## src/rtl/cpu_pkg.sv

```systemverilog
// cpu_pkg: sequencer state and trap-cause enums, RV32I major opcodes and classification helper.
package cpu_pkg;

    typedef enum logic [2:0] {
        S_IDLE   = 3'd0,
        S_FETCH  = 3'd1,
        S_DECODE = 3'd2,
        S_EXEC   = 3'd3,
        S_MEM    = 3'd4,
        S_WB     = 3'd5,
        S_TRAP   = 3'd6
    } seq_state_t;

    typedef enum logic [2:0] {
        TC_NONE    = 3'd0,
        TC_ILLEGAL = 3'd1,
        TC_IMEM_TO = 3'd2,
        TC_DMEM_TO = 3'd3,
        TC_ECALL   = 3'd4
    } trap_cause_t;

    localparam logic [6:0] OP_LUI      = 7'b0110111;
    localparam logic [6:0] OP_AUIPC    = 7'b0010111;
    localparam logic [6:0] OP_JAL      = 7'b1101111;
    localparam logic [6:0] OP_JALR     = 7'b1100111;
    localparam logic [6:0] OP_BRANCH   = 7'b1100011;
    localparam logic [6:0] OP_LOAD     = 7'b0000011;
    localparam logic [6:0] OP_STORE    = 7'b0100011;
    localparam logic [6:0] OP_IMM      = 7'b0010011;
    localparam logic [6:0] OP_OP       = 7'b0110011;
    localparam logic [6:0] OP_MISC_MEM = 7'b0001111;
    localparam logic [6:0] OP_SYSTEM   = 7'b1110011;

    // Only word accesses are supported by the data bus.
    localparam logic [2:0] F3_WORD = 3'b010;

    function automatic logic known_opcode(input logic [6:0] op);
        return op inside {OP_LUI, OP_AUIPC, OP_JAL, OP_JALR, OP_BRANCH, OP_LOAD,
                          OP_STORE, OP_IMM, OP_OP, OP_MISC_MEM, OP_SYSTEM};
    endfunction

endpackage

```

## src/rtl/instr_classifier.sv

```systemverilog
// instr_classifier: combinational opcode/funct3 check feeding the sequencer's DECODE decision.
module instr_classifier
    import cpu_pkg::*;
(
    input  logic [6:0] op,
    input  logic [2:0] funct3,
    output logic       legal,
    output logic       is_mem,
    output logic       is_system
);

    assign is_mem    = (op == OP_LOAD) || (op == OP_STORE);
    assign is_system = op == OP_SYSTEM;
    assign legal     = known_opcode(op) && !(is_mem && funct3 != F3_WORD);

endmodule

```

## src/rtl/cpu_sequencer.sv

```systemverilog
// cpu_sequencer: multi-cycle RV32I control FSM sequencing fetch, decode, data access and retire,
// with bus-timeout and illegal/system traps.
module cpu_sequencer
    import cpu_pkg::*;
#(
    parameter int TIMEOUT   = 16,
    parameter int INSTRET_W = 32
) (
    input  logic                 clk_i,
    input  logic                 rst_i,
    input  logic                 halt_i,
    output logic                 imem_req_o,
    input  logic                 imem_ack_i,
    input  logic [31:0]          imem_data_i,
    output logic [31:0]          ir_o,
    output logic                 dec_en_o,
    input  logic                 dec_d_we_i,
    input  logic                 dec_reg_en_i,
    output logic                 dmem_req_o,
    output logic                 dmem_we_o,
    input  logic                 dmem_ack_i,
    output logic                 rf_we_o,
    output logic                 pc_we_o,
    output logic                 trap_o,
    output logic [2:0]           trap_cause_o,
    output logic [INSTRET_W-1:0] instret_o,
    output logic [2:0]           state_o
);

    localparam int CW = TIMEOUT > 1 ? $clog2(TIMEOUT) : 1;
    localparam logic [CW-1:0] TO_LAST = CW'(TIMEOUT - 1);

    seq_state_t  state, state_n;
    trap_cause_t cause, cause_n;
    logic [CW-1:0] wait_cnt;
    logic legal, is_mem, is_system, to_hit;

    instr_classifier u_cls (
        .op        (ir_o[6:0]),
        .funct3    (ir_o[14:12]),
        .legal     (legal),
        .is_mem    (is_mem),
        .is_system (is_system)
    );

    assign to_hit       = (TIMEOUT != 0) && (wait_cnt == TO_LAST);
    assign state_o      = state;
    assign trap_cause_o = cause;

    // An ack always takes priority over a timeout expiring in the same cycle.
    always_comb begin
        state_n = state;
        cause_n = cause;
        case (state)
            S_IDLE:   state_n = halt_i ? S_IDLE : S_FETCH;
            S_FETCH:  if (imem_ack_i) state_n = S_DECODE;
                      else if (to_hit) begin state_n = S_TRAP; cause_n = TC_IMEM_TO; end
            S_DECODE: if (!legal) begin state_n = S_TRAP; cause_n = TC_ILLEGAL; end
                      else if (is_system) begin state_n = S_TRAP; cause_n = TC_ECALL; end
                      else state_n = S_EXEC;
            S_EXEC:   state_n = is_mem ? S_MEM : S_WB;
            S_MEM:    if (dmem_ack_i) state_n = S_WB;
                      else if (to_hit) begin state_n = S_TRAP; cause_n = TC_DMEM_TO; end
            S_WB:     state_n = halt_i ? S_IDLE : S_FETCH;
            default:  state_n = S_TRAP;
        endcase
    end

    // Outputs are registered from the next state so each one is glitch-free for its whole state.
    always_ff @(posedge clk_i or posedge rst_i) begin
        if (rst_i) begin
            state      <= S_IDLE;
            cause      <= TC_NONE;
            wait_cnt   <= '0;
            ir_o       <= '0;
            instret_o  <= '0;
            imem_req_o <= 1'b0;
            dec_en_o   <= 1'b0;
            dmem_req_o <= 1'b0;
            dmem_we_o  <= 1'b0;
            rf_we_o    <= 1'b0;
            pc_we_o    <= 1'b0;
            trap_o     <= 1'b0;
        end else begin
            state      <= state_n;
            cause      <= cause_n;
            wait_cnt   <= (state_n != state) ? '0 : wait_cnt + 1'b1;
            if (state == S_FETCH && imem_ack_i) ir_o <= imem_data_i;
            if (state == S_WB) instret_o <= instret_o + 1'b1;
            imem_req_o <= state_n == S_FETCH;
            dec_en_o   <= state_n inside {S_DECODE, S_EXEC, S_MEM, S_WB};
            dmem_req_o <= state_n == S_MEM;
            dmem_we_o  <= (state_n == S_MEM) && dec_d_we_i;
            rf_we_o    <= (state_n == S_WB) && dec_reg_en_i;
            pc_we_o    <= state_n == S_WB;
            trap_o     <= state_n == S_TRAP;
        end
    end

endmodule

```

## config.mk

```make
export PLATFORM = asap7
export DESIGN_NAME = cpu_sequencer
export DESIGN_NICKNAME = d
export VERILOG_FILES = /design/src/rtl/cpu_pkg.sv /design/src/rtl/instr_classifier.sv /design/src/rtl/cpu_sequencer.sv
export SDC_FILE = /design/constraint.sdc
export NUM_CORES = 1
export LEC_CHECK = 0
export BUFFER_PORTS_ARGS = -buffer_cell BUFx4_ASAP7_75t_R
export CAP_MARGIN = 20
export CELL_PAD_IN_SITES_DETAIL_PLACEMENT = 1
export CELL_PAD_IN_SITES_GLOBAL_PLACEMENT = 1
export CORE_AREA = 2 2 13.8 14
export CORNER = TC
export DETAILED_ROUTE_END_ITERATION = 12
export DIE_AREA = 0 0 15.8 16
export PLACE_DENSITY_LB_ADDON = 0.1
export SLEW_MARGIN = 20
export SYNTH_ARGS = -nofsm -noshare
export SYNTH_HDL_FRONTEND = slang
export SYNTH_HIERARCHICAL = 1
export SYNTH_MINIMUM_KEEP_SIZE = 0
export SYNTH_SLANG_ARGS = --single-unit
```

## constraint.sdc

```tcl
# times in ps, capacitances in fF
create_clock -name clk_i -period 465 [get_ports clk_i]
set_input_delay 46.5 -clock clk_i [delete_from_list [all_inputs] [get_ports clk_i]]
set_output_delay 46.5 -clock clk_i [all_outputs]
set_load 5 [all_outputs]
```

==> results.cfg, run 1 <==
[outcome]
status = finished, final reports clean

[final_layout]
antennaDiodeCount = 0
fin_nets = 632
final_common_cell = BUFx4
drive_gt1_share_pct = 36.6
mostFrequentLayoutCells = 124 x BUFx4, 89 x INVx1, 81 x DFFASRHQNx1, 81 x TIEHIx1, 37 x NAND2x1
area_growth_syn_to_layout_pct = 31.5

[routing]
viasPerCell = 5.95
wl_m3_um = 604
drt_iter0_markers = 86
drt-pass1-iter-count = 4
ant_nets = 0
wl_m4_um = 177
drcViolationCount = 0
wl_per_cell_um = 1.92
vias = 4052
m2Wirelength_um = 460
wl_mm = 1.31

[clocking]
post-cts-setup-buffers = 0
clock_latency_ps = 64
cts_buffer_depth = 2
ctsHtreeMaxLevel = 3
cts_root_buf = BUFx4
cts_buffers = 9
clkTransAtPathRegs_ps = 21
tritoncts = done
cts.sinks = 81
cts_hold_repair.buffers = 0
cts_resized = 0

[sta]
relSlewSlack_pct = 47.4
period_share_pct = 84.0
worst_pin_slew_ps = 168
fin_setup_tns_ps = 0
setup_viol = 0
final_max_slew_viol_count = 0
fin_skew_ps = 4.11
rsz0062_at_grt = no
setup_slack_ps = 74.4
hold_violations = 0
fin_crit_ps = 391
fmax_mhz = 2560

[synthesis]
syn_avg_cell_area_um2 = 0.147
syn-cell-area_um2 = 58.5
synth_seq_cells = 81
ys_seq_area_share_pct = 52.5
ys_types = 32
ys_warn_count = 33
syn_inst = 397

[floorplan]
initial_core_util_pct = 43.0
dieWidth_um = 15.8
coreArea_um2 = 136
die_y_um = 16
rows = 43
io_pins = 116
die_area_um2 = 253

[worst_setup_path]
critPathKind = flip-flop to flip-flop
worstPathArrival_ps = 437
cpMaxStageDelayCell = DFFASRHQNx1
critPathMaxStageDelay_ps = 90
critPathLaunchType = flip-flop
end_kind = flip-flop
path_cells = OR2x2, OR5x1, OR5x2, OR5x1, XNOR2x2
cpMostUsedCell = OR5x1
cp_max_fo = 16
cp.required_ps = 511

[global_routing]
grt_first_pass_wirelength_mm = 2.10
grt_pass1_vias = 3964
grt_overflow = 0
grt_use_total_pct = 6.46
grt_start_max_net_pins = 82

[place]
dp_hpwl_mm = 1.04
post-place-ws_ps = 79.0
numPortBuffers = 115
gp_congestion = 0.543

[pwr]
power.density_nw_per_um2 = 4050
leakagePower_nw = 65.4
worst_ir_drop_vdd_mv = 1.50

[flow_run]
cap_violations = 0

[worst_hold_path]
hold_class = input port to flip-flop
## layout make-up
class / count / area (um2)
fill: 988 / 59.2
sequential: 81 / 30.7
multi-input combinational: 210 / 22.5
timing repair buffer: 119 / 12.2
inverter: 91 / 4.01
tie: 81 / 3.54
tap: 86 / 2.51
clock buffer: 13 / 1.44
## path summary, 6_finish.rpt
kind	startpoint	end	slack, ps	cells after the start
max reg2reg	state_o[2]	instret_o[31]	74	5
max	state_o[2]	instret_o[31]	74	5
min reg2reg	ir_o[22]	ir_o[22]	70	2
max in group asynchronous	rst_i	wait_cnt[0]	391	3
min	dec_d_we_i	dmem_we_o	5	2
min in group asynchronous	rst_i	instret_o[12]	20	3
## Yosys cell counts
cell         number  area, um2
INVx2             1     0.0583
OA211x2           1      0.117
OR2x2             7      0.612
TIEHIx1           1     0.0437
OAI21x1          11       1.28
OA21x2           35       3.57
AO221x1           1      0.146
NAND3x1           2      0.321
OR4x1            15       1.53
BUFx3             1     0.0875
XNOR2x2          23       3.69
AND3x1           10      0.875
AND2x4            1      0.146
AND4x2            1      0.117
AND2x2           13       1.14
DFFASRHQNx1      81       30.7
OR5x1             5      0.583
XNOR2x1           5      0.875
BUFx2            10      0.729
AOI21x1           1      0.117
XOR2x2            2      0.321
NOR2x1            7      0.612
OR3x1            18       1.57
BUFx6f            3      0.437
AO22x1            1      0.131
AO21x1            4      0.350
NAND2x1          37       3.24
AND4x1            5      0.510
AOI22x1           1      0.146
AO32x1            3      0.350
INVx1            90       3.94
OR5x2             1      0.131
## flip-flops by register name (all words and copies together), names as in the netlist
name,cells
dmem_req_o,1
pc_we_o,1
dec_en_o,1
state_o,3
imem_req_o,1
dmem_we_o,1
instret_o,32
wait_cnt,4
rf_we_o,1
trap_cause_o,3
trap_o,1
ir_o,32
## per-stage QoR
stage	area, um2	total power (W)	std cells	utilization (%)	hold slack [ps]
global placement	75.5	0.000197	668	55.5	68.7
finish	76.9	0.000311	681	56.5	4.54
floorplan	62.0	0.000179	477	-	48.3
CTS	76.9	0.000314	681	56.5	2.28
global route	76.9	0.000323	681	56.5	0.0468
detailed placement	75.5	0.000198	668	55.5	70.5
## cell families after synthesis
kind of cell | Yosys count | share of synthesized area (%)
other cells | 1 | 0.0748
compound gates | 58 | 10.6
xor+xnor | 30 | 8.35
flops | 81 | 52.5
simple gates | 122 | 19.5
buf+inv | 105 | 8.98
## layer usage
metal  part of all wire, %  track usage, %  up-vias
M4                      14            4.58       67
M6                       0               0        0
M5                     4.8            2.71        0
M2                      35            12.7     2205
M1                       -               -     1546
M3                      46            12.0      234
M7                       0               0        -
## power by group
part | internal [W] | switching (W) | leakage (nW)
clock | 0.0000552 | 0.0000625 | 1.76
sequential | 0.000143 | 0.00000316 | 13.4
combinational | 0.0000215 | 0.0000253 | 50.2
## critical path: cells and delay by family (launching register included)
family,cells,cell delay [ps]
xor gates and xnor gates,1,30
and+or+nand+nor,4,250
DFF,1,90
Power figures use the tool's default switching activity.
==> inputs of run 2 (changes only) <==
--- a/config.mk
+++ b/config.mk
@@ -9,10 +9,10 @@
 export CAP_MARGIN = 20
 export CELL_PAD_IN_SITES_DETAIL_PLACEMENT = 1
 export CELL_PAD_IN_SITES_GLOBAL_PLACEMENT = 1
-export CORE_AREA = 2 2 13.8 14
+export CORE_AREA = 2 2 14.4 14.6
 export CORNER = TC
 export DETAILED_ROUTE_END_ITERATION = 12
-export DIE_AREA = 0 0 15.8 16
+export DIE_AREA = 0 0 16.4 16.6
 export PLACE_DENSITY_LB_ADDON = 0.1
 export SLEW_MARGIN = 20
 export SYNTH_ARGS = -nofsm -noshare
==> constraint.sdc (replaced) <==
# times in ps, capacitances in fF
create_clock -name clk_i -period 335 [get_ports clk_i]
set_input_delay 33.5 -clock clk_i [delete_from_list [all_inputs] [get_ports clk_i]]
set_output_delay 33.5 -clock clk_i [all_outputs]
set_load 5 [all_outputs]
==> run 2 against run 1 <==
Register-to-register slack got worse by 64 ps; largest power group unchanged; clock skew rose by 0.13 ps; power rose by 48%; combinational power rose by 55%; hold slack improved by 1.8 ps; critical path depth rose by 1; cell area rose by 5.7%; critical endpoint is now instret_o[20]; highest routed layer unchanged; global-route usage fell by 0.097 points; critical path type unchanged.
==> results.cfg, run 2 (synthesized netlist as in run 1, its figures left out) <==
[worst_setup_path]
critPathLaunchType = flip-flop
worstPathArrival_ps = 370
reg2reg_slack_ps = 11
cpMaxStageDelayCell = OR5x2
cp.required_ps = 381
timing.rr.end = instret_o[20]
critPathKind = flip-flop to flip-flop
path_cells = OR2x2, OR5x1, OR5x2, BUFx3, OR3x1, XNOR2x1
r2r_cells = 6
critPathMaxStageDelay_ps = 71
r2r_start = state_o[0]
cp_max_fo = 12
end_kind = flip-flop

[outcome]
status = finished, final reports clean

[routing]
wl_m3_um = 665
drcViolationCount = 0
wl_per_cell_um = 1.89
vias = 4312
wl_mm = 1.40
ant_nets = 0
viasPerCell = 5.83
top_layer_used = M5
drt-pass1-iter-count = 4
drt_iter0_markers = 154
wl_m4_um = 175
m2Wirelength_um = 491

[clocking]
cts_buffers = 9
ctsHtreeMaxLevel = 3
cts_root_buf = BUFx4
post-cts-setup-buffers = 0
clkTransAtPathRegs_ps = 24
tritoncts = done
clock_latency_ps = 64
cts.sinks = 81
cts_buffer_depth = 2

[worst_hold_path]
whs_path_depth = 3
hold_end = dmem_we_o
min_from = dec_d_we_i
hold_class = input port to flip-flop

[sta]
hold_violations = 0
worst_pin_slew_ps = 98.2
final_max_slew_viol_count = 0
relSlewSlack_pct = 69.3
fin_crit_ps = 324
fmax_mhz = 3080
rsz0062_at_grt = no
setup_slack_ps = 10.7
fin_setup_tns_ps = 0
setup_viol = 0
period_share_pct = 96.8
fin_skew_ps = 4.24

[pwr]
power.total_w = 0.000460
leakagePower_nw = 71.4
power.density_nw_per_um2 = 5660
worst_ir_drop_vdd_mv = 2.05

[global_routing]
grt_use_total_pct = 6.37
grt_first_pass_wirelength_mm = 2.22
grt_start_max_net_pins = 51
grt_pass1_vias = 4267
grt_overflow = 0

[place]
post_dp_cell_area_um2 = 77.0
gp_congestion = 0.553
numPortBuffers = 115
dp_hpwl_mm = 1.08
post-place-ws_ps = 3.39

[final_layout]
stdcell_area_um2 = 81.3
post-route-util_pct = 53.2
mostFrequentLayoutCells = 124 x BUFx4, 86 x INVx1, 81 x DFFASRHQNx1, 81 x TIEHIx1
final_common_cell = BUFx4
fin_nets = 683
drive_gt1_share_pct = 42.3
antennaDiodeCount = 0
area_growth_syn_to_layout_pct = 39.0
largestRegisters = instret_o (32), ir_o (32), wait_cnt (4)

[floorplan]
die_y_um = 16.6
rows = 46
coreArea_um2 = 153
dieWidth_um = 16.4
initial_core_util_pct = 38.2
die_area_um2 = 272
io_pins = 116

[flow_run]
cap_violations = 0
==> run 2: how the worst max path moves through the flow <==
stage,start,to,slack [ps],depth (start not counted)
floorplan,state_o[0],instret_o[20],-5,8
global placement,ir_o[6],trap_cause_o[2],14,10
detailed placement,ir_o[6],trap_cause_o[2],3,10
CTS,ir_o[6],trap_cause_o[2],0.05,10
global route,state_o[0],instret_o[20],3,6
finish,state_o[0],instret_o[20],11,6
==> run 2: metal layers <==
metal,vias to the layer above,track usage [%]
M7,-,0
M1,1650,-
M5,0,2.56
M6,0,0
M2,2373,12.7
M4,74,4.14
M3,215,12.0
==> run 2: worst max-delay path: cells and delay by family, from the launching register on <==
kind,cells,cell delay (ps)
DFF,1,64
and+or+nand+nor,4,190
buffers and inverters,1,36
xor gates and xnor gates,1,14
==> run 2: layout make-up <==
class / count / area, um2
fill: 1082 / 71.6
sequential: 81 / 30.7
multi-input combinational: 210 / 22.5
timing repair buffer: 170 / 16.1
inverter: 91 / 4.05
tie: 81 / 3.54
tap: 92 / 2.68
clock buffer: 13 / 1.60
clock inverter: 1 / 0.0875
==> run 2: power by group <==
part           internal (W)  switching [W]  total (W)
clock network     0.0000900      0.0000942   0.000184
logic             0.0000354      0.0000373  0.0000727
registers          0.000199     0.00000451   0.000203
total              0.000324       0.000136   0.000460
==> run 2: repair_timing <==
item                                   in CTS  in global routing
hold buffers                               36                  0
endpoints found under the hold margin      46                  0
gates resized for setup                     0                  3
setup endpoints to repair                   0                  3
==> run 2: metrics by stage <==
step / cells / hold slack [ps]
2_1_floorplan: 477 / 35.3
3_3_place_gp: 689 / 56.4
3_5_place_dp: 689 / 56.3
4_1_cts: 739 / 3.22
5_1_grt: 739 / 1.17
6_report: 739 / 6.30
==> inputs of run 3 (changes only) <==
--- a/config.mk
+++ b/config.mk
@@ -9,10 +9,10 @@
 export CAP_MARGIN = 20
 export CELL_PAD_IN_SITES_DETAIL_PLACEMENT = 1
 export CELL_PAD_IN_SITES_GLOBAL_PLACEMENT = 1
-export CORE_AREA = 2 2 14.4 14.6
+export CORE_AREA = 2 2 13.8 14
 export CORNER = TC
 export DETAILED_ROUTE_END_ITERATION = 12
-export DIE_AREA = 0 0 16.4 16.6
+export DIE_AREA = 0 0 15.8 16
 export PLACE_DENSITY_LB_ADDON = 0.1
 export SLEW_MARGIN = 20
 export SYNTH_ARGS = -nofsm -noshare
==> constraint.sdc (replaced) <==
# times in ps, capacitances in fF
create_clock -name clk_i -period 345 [get_ports clk_i]
set_input_delay 34.5 -clock clk_i [delete_from_list [all_inputs] [get_ports clk_i]]
set_output_delay 34.5 -clock clk_i [all_outputs]
set_load 5 [all_outputs]
==> run 3 against run 2 <==
Critical path depth up 4; register-to-register slack better by 3 ps; flip-flop and latch count unchanged; clock power up 3%; hold slack better by 1.4 ps; highest routed layer unchanged; cell area down 0.48%; wire length up 0.36%; global-route usage up 0.47 points.
==> results.cfg, run 3 (synthesized netlist as in run 1, its figures left out) <==
[worst_hold_path]
hold_class = input port to flip-flop

[outcome]
status = finished, final reports clean

[floorplan]
dieWidth_um = 15.8
die_area_um2 = 253
io_pins = 116
rows = 43
initial_core_util_pct = 43.0
die_y_um = 16
coreArea_um2 = 136

[flow_run]
cap_violations = 0

[routing]
wl_mm = 1.40
viasPerCell = 5.91
ant_nets = 0
drt-pass1-iter-count = 4
drcViolationCount = 0
drt_iter0_markers = 140
wl_per_cell_um = 1.92
vias = 4312

[sta]
hold_violations = 0
period_share_pct = 96.0
fmax_mhz = 3020
worst_pin_slew_ps = 179
setup_viol = 0
fin_setup_tns_ps = 0
final_max_slew_viol_count = 0
fin_skew_ps = 4.38
rsz0062_at_grt = no
hold_ws_ps = 7.65
relSlewSlack_pct = 44.0
fin_crit_ps = 331

[global_routing]
grt_use_total_pct = 6.83
grt_overflow = 0
grt_pass1_vias = 4232
grt_start_max_net_pins = 65
grt_first_pass_wirelength_mm = 2.23

[clocking]
cts.sinks = 81
cts_root_buf = BUFx4
tritoncts = done
clkTransAtPathRegs_ps = 25
cts_buffer_depth = 2
cts_buffers = 9
clock_latency_ps = 64
ctsHtreeMaxLevel = 3

[place]
dp_hpwl_mm = 1.09
gp_congestion = 0.546
numPortBuffers = 115

[worst_setup_path]
end_kind = flip-flop
critPathLaunchType = flip-flop
worstPathArrival_ps = 378
cp_max_fo = 4
critPathKind = flip-flop to flip-flop
cp.required_ps = 392
reg2reg_slack_ps = 14

[final_layout]
final_common_cell = BUFx4
largestRegisters = instret_o (32), ir_o (32), wait_cnt (4)
mostFrequentLayoutCells = 124 x BUFx4, 87 x INVx1, 81 x DFFASRHQNx1, 81 x TIEHIx1, 37 x NAND2x1
fin_nets = 678
drive_gt1_share_pct = 41.8
area_growth_syn_to_layout_pct = 38.4
antennaDiodeCount = 0

[pwr]
power.total_w = 0.000458
worst_ir_drop_vdd_mv = 2.56
power.density_nw_per_um2 = 5660
leakagePower_nw = 70.8
## run 3: per-layer routing
metal | track usage, % | up-vias | part of all wire, % | wire [um]
M7 | 0 | - | 0 | 0
M6 | 0 | 0 | 0 | 0
M5 | 2.65 | 0 | 4.5 | 63
M4 | 4.25 | 69 | 12 | 173
M3 | 13.1 | 236 | 47 | 661
M2 | 13.7 | 2365 | 36 | 502
M1 | - | 1642 | - | -
## run 3: path summary, 6_finish.rpt
check / to / depth (start not counted) / start
worst max register to register: trap_cause_o[2] / 10 / ir_o[5]
worst max-delay path: trap_cause_o[2] / 10 / ir_o[5]
max in group asynchronous: ir_o[5] / 3 / rst_i
worst min-delay path: imem_req_o / 3 / halt_i
min in group asynchronous: rf_we_o / 2 / rst_i
worst min register to register: trap_cause_o[2] / 2 / trap_cause_o[2]
## run 3: area by class of cell
class                           count  area (um2)
Inverter                           91        4.04
Timing Repair Buffer              165        15.7
Fill cell                        1033        55.1
Tap cell                           86        2.51
Tie cell                           81        3.54
Sequential cell                    81        30.7
Clock buffer                       13        1.68
Clock inverter                      3       0.233
Multi-Input combinational cell    210        22.5
## run 3: worst max-delay path, stage by stage, from the launching register on
cell	delay, ps
DFFASRHQNx1	71
INVx2	19
AND2x2	25
AO32x1	28
OAI21x1	12
AOI22x1	17
INVx1	20
OR4x1	45
AND3x1	30
NAND2x1	20
AO32x1	27
## run 3: report_power, final
group	switching, W	internal, W	total (W)
Clock	0.0000959	0.0000940	0.000190
Sequential	0.00000437	0.000193	0.000197
Combinational	0.0000363	0.0000341	0.0000705
## run 3: through the flow
stage,util (%),instances,setup slack (ps),instance area [um2]
after global placement,56.2,680,20.5,76.5
after global routing,59.5,730,2.51,80.9
after detailed placement,56.2,680,14.3,76.5
after floorplan,-,477,3.99,62.0
after CTS,59.5,730,9.56,80.9
final,59.5,730,13.9,80.9
## run 3: repair_timing
action	CTS	global route
endpoints found under the setup margin	0	2
endpoints found under the hold margin	34	0
setup buffers	0	0
hold buffers	34	0
resized for setup	0	2
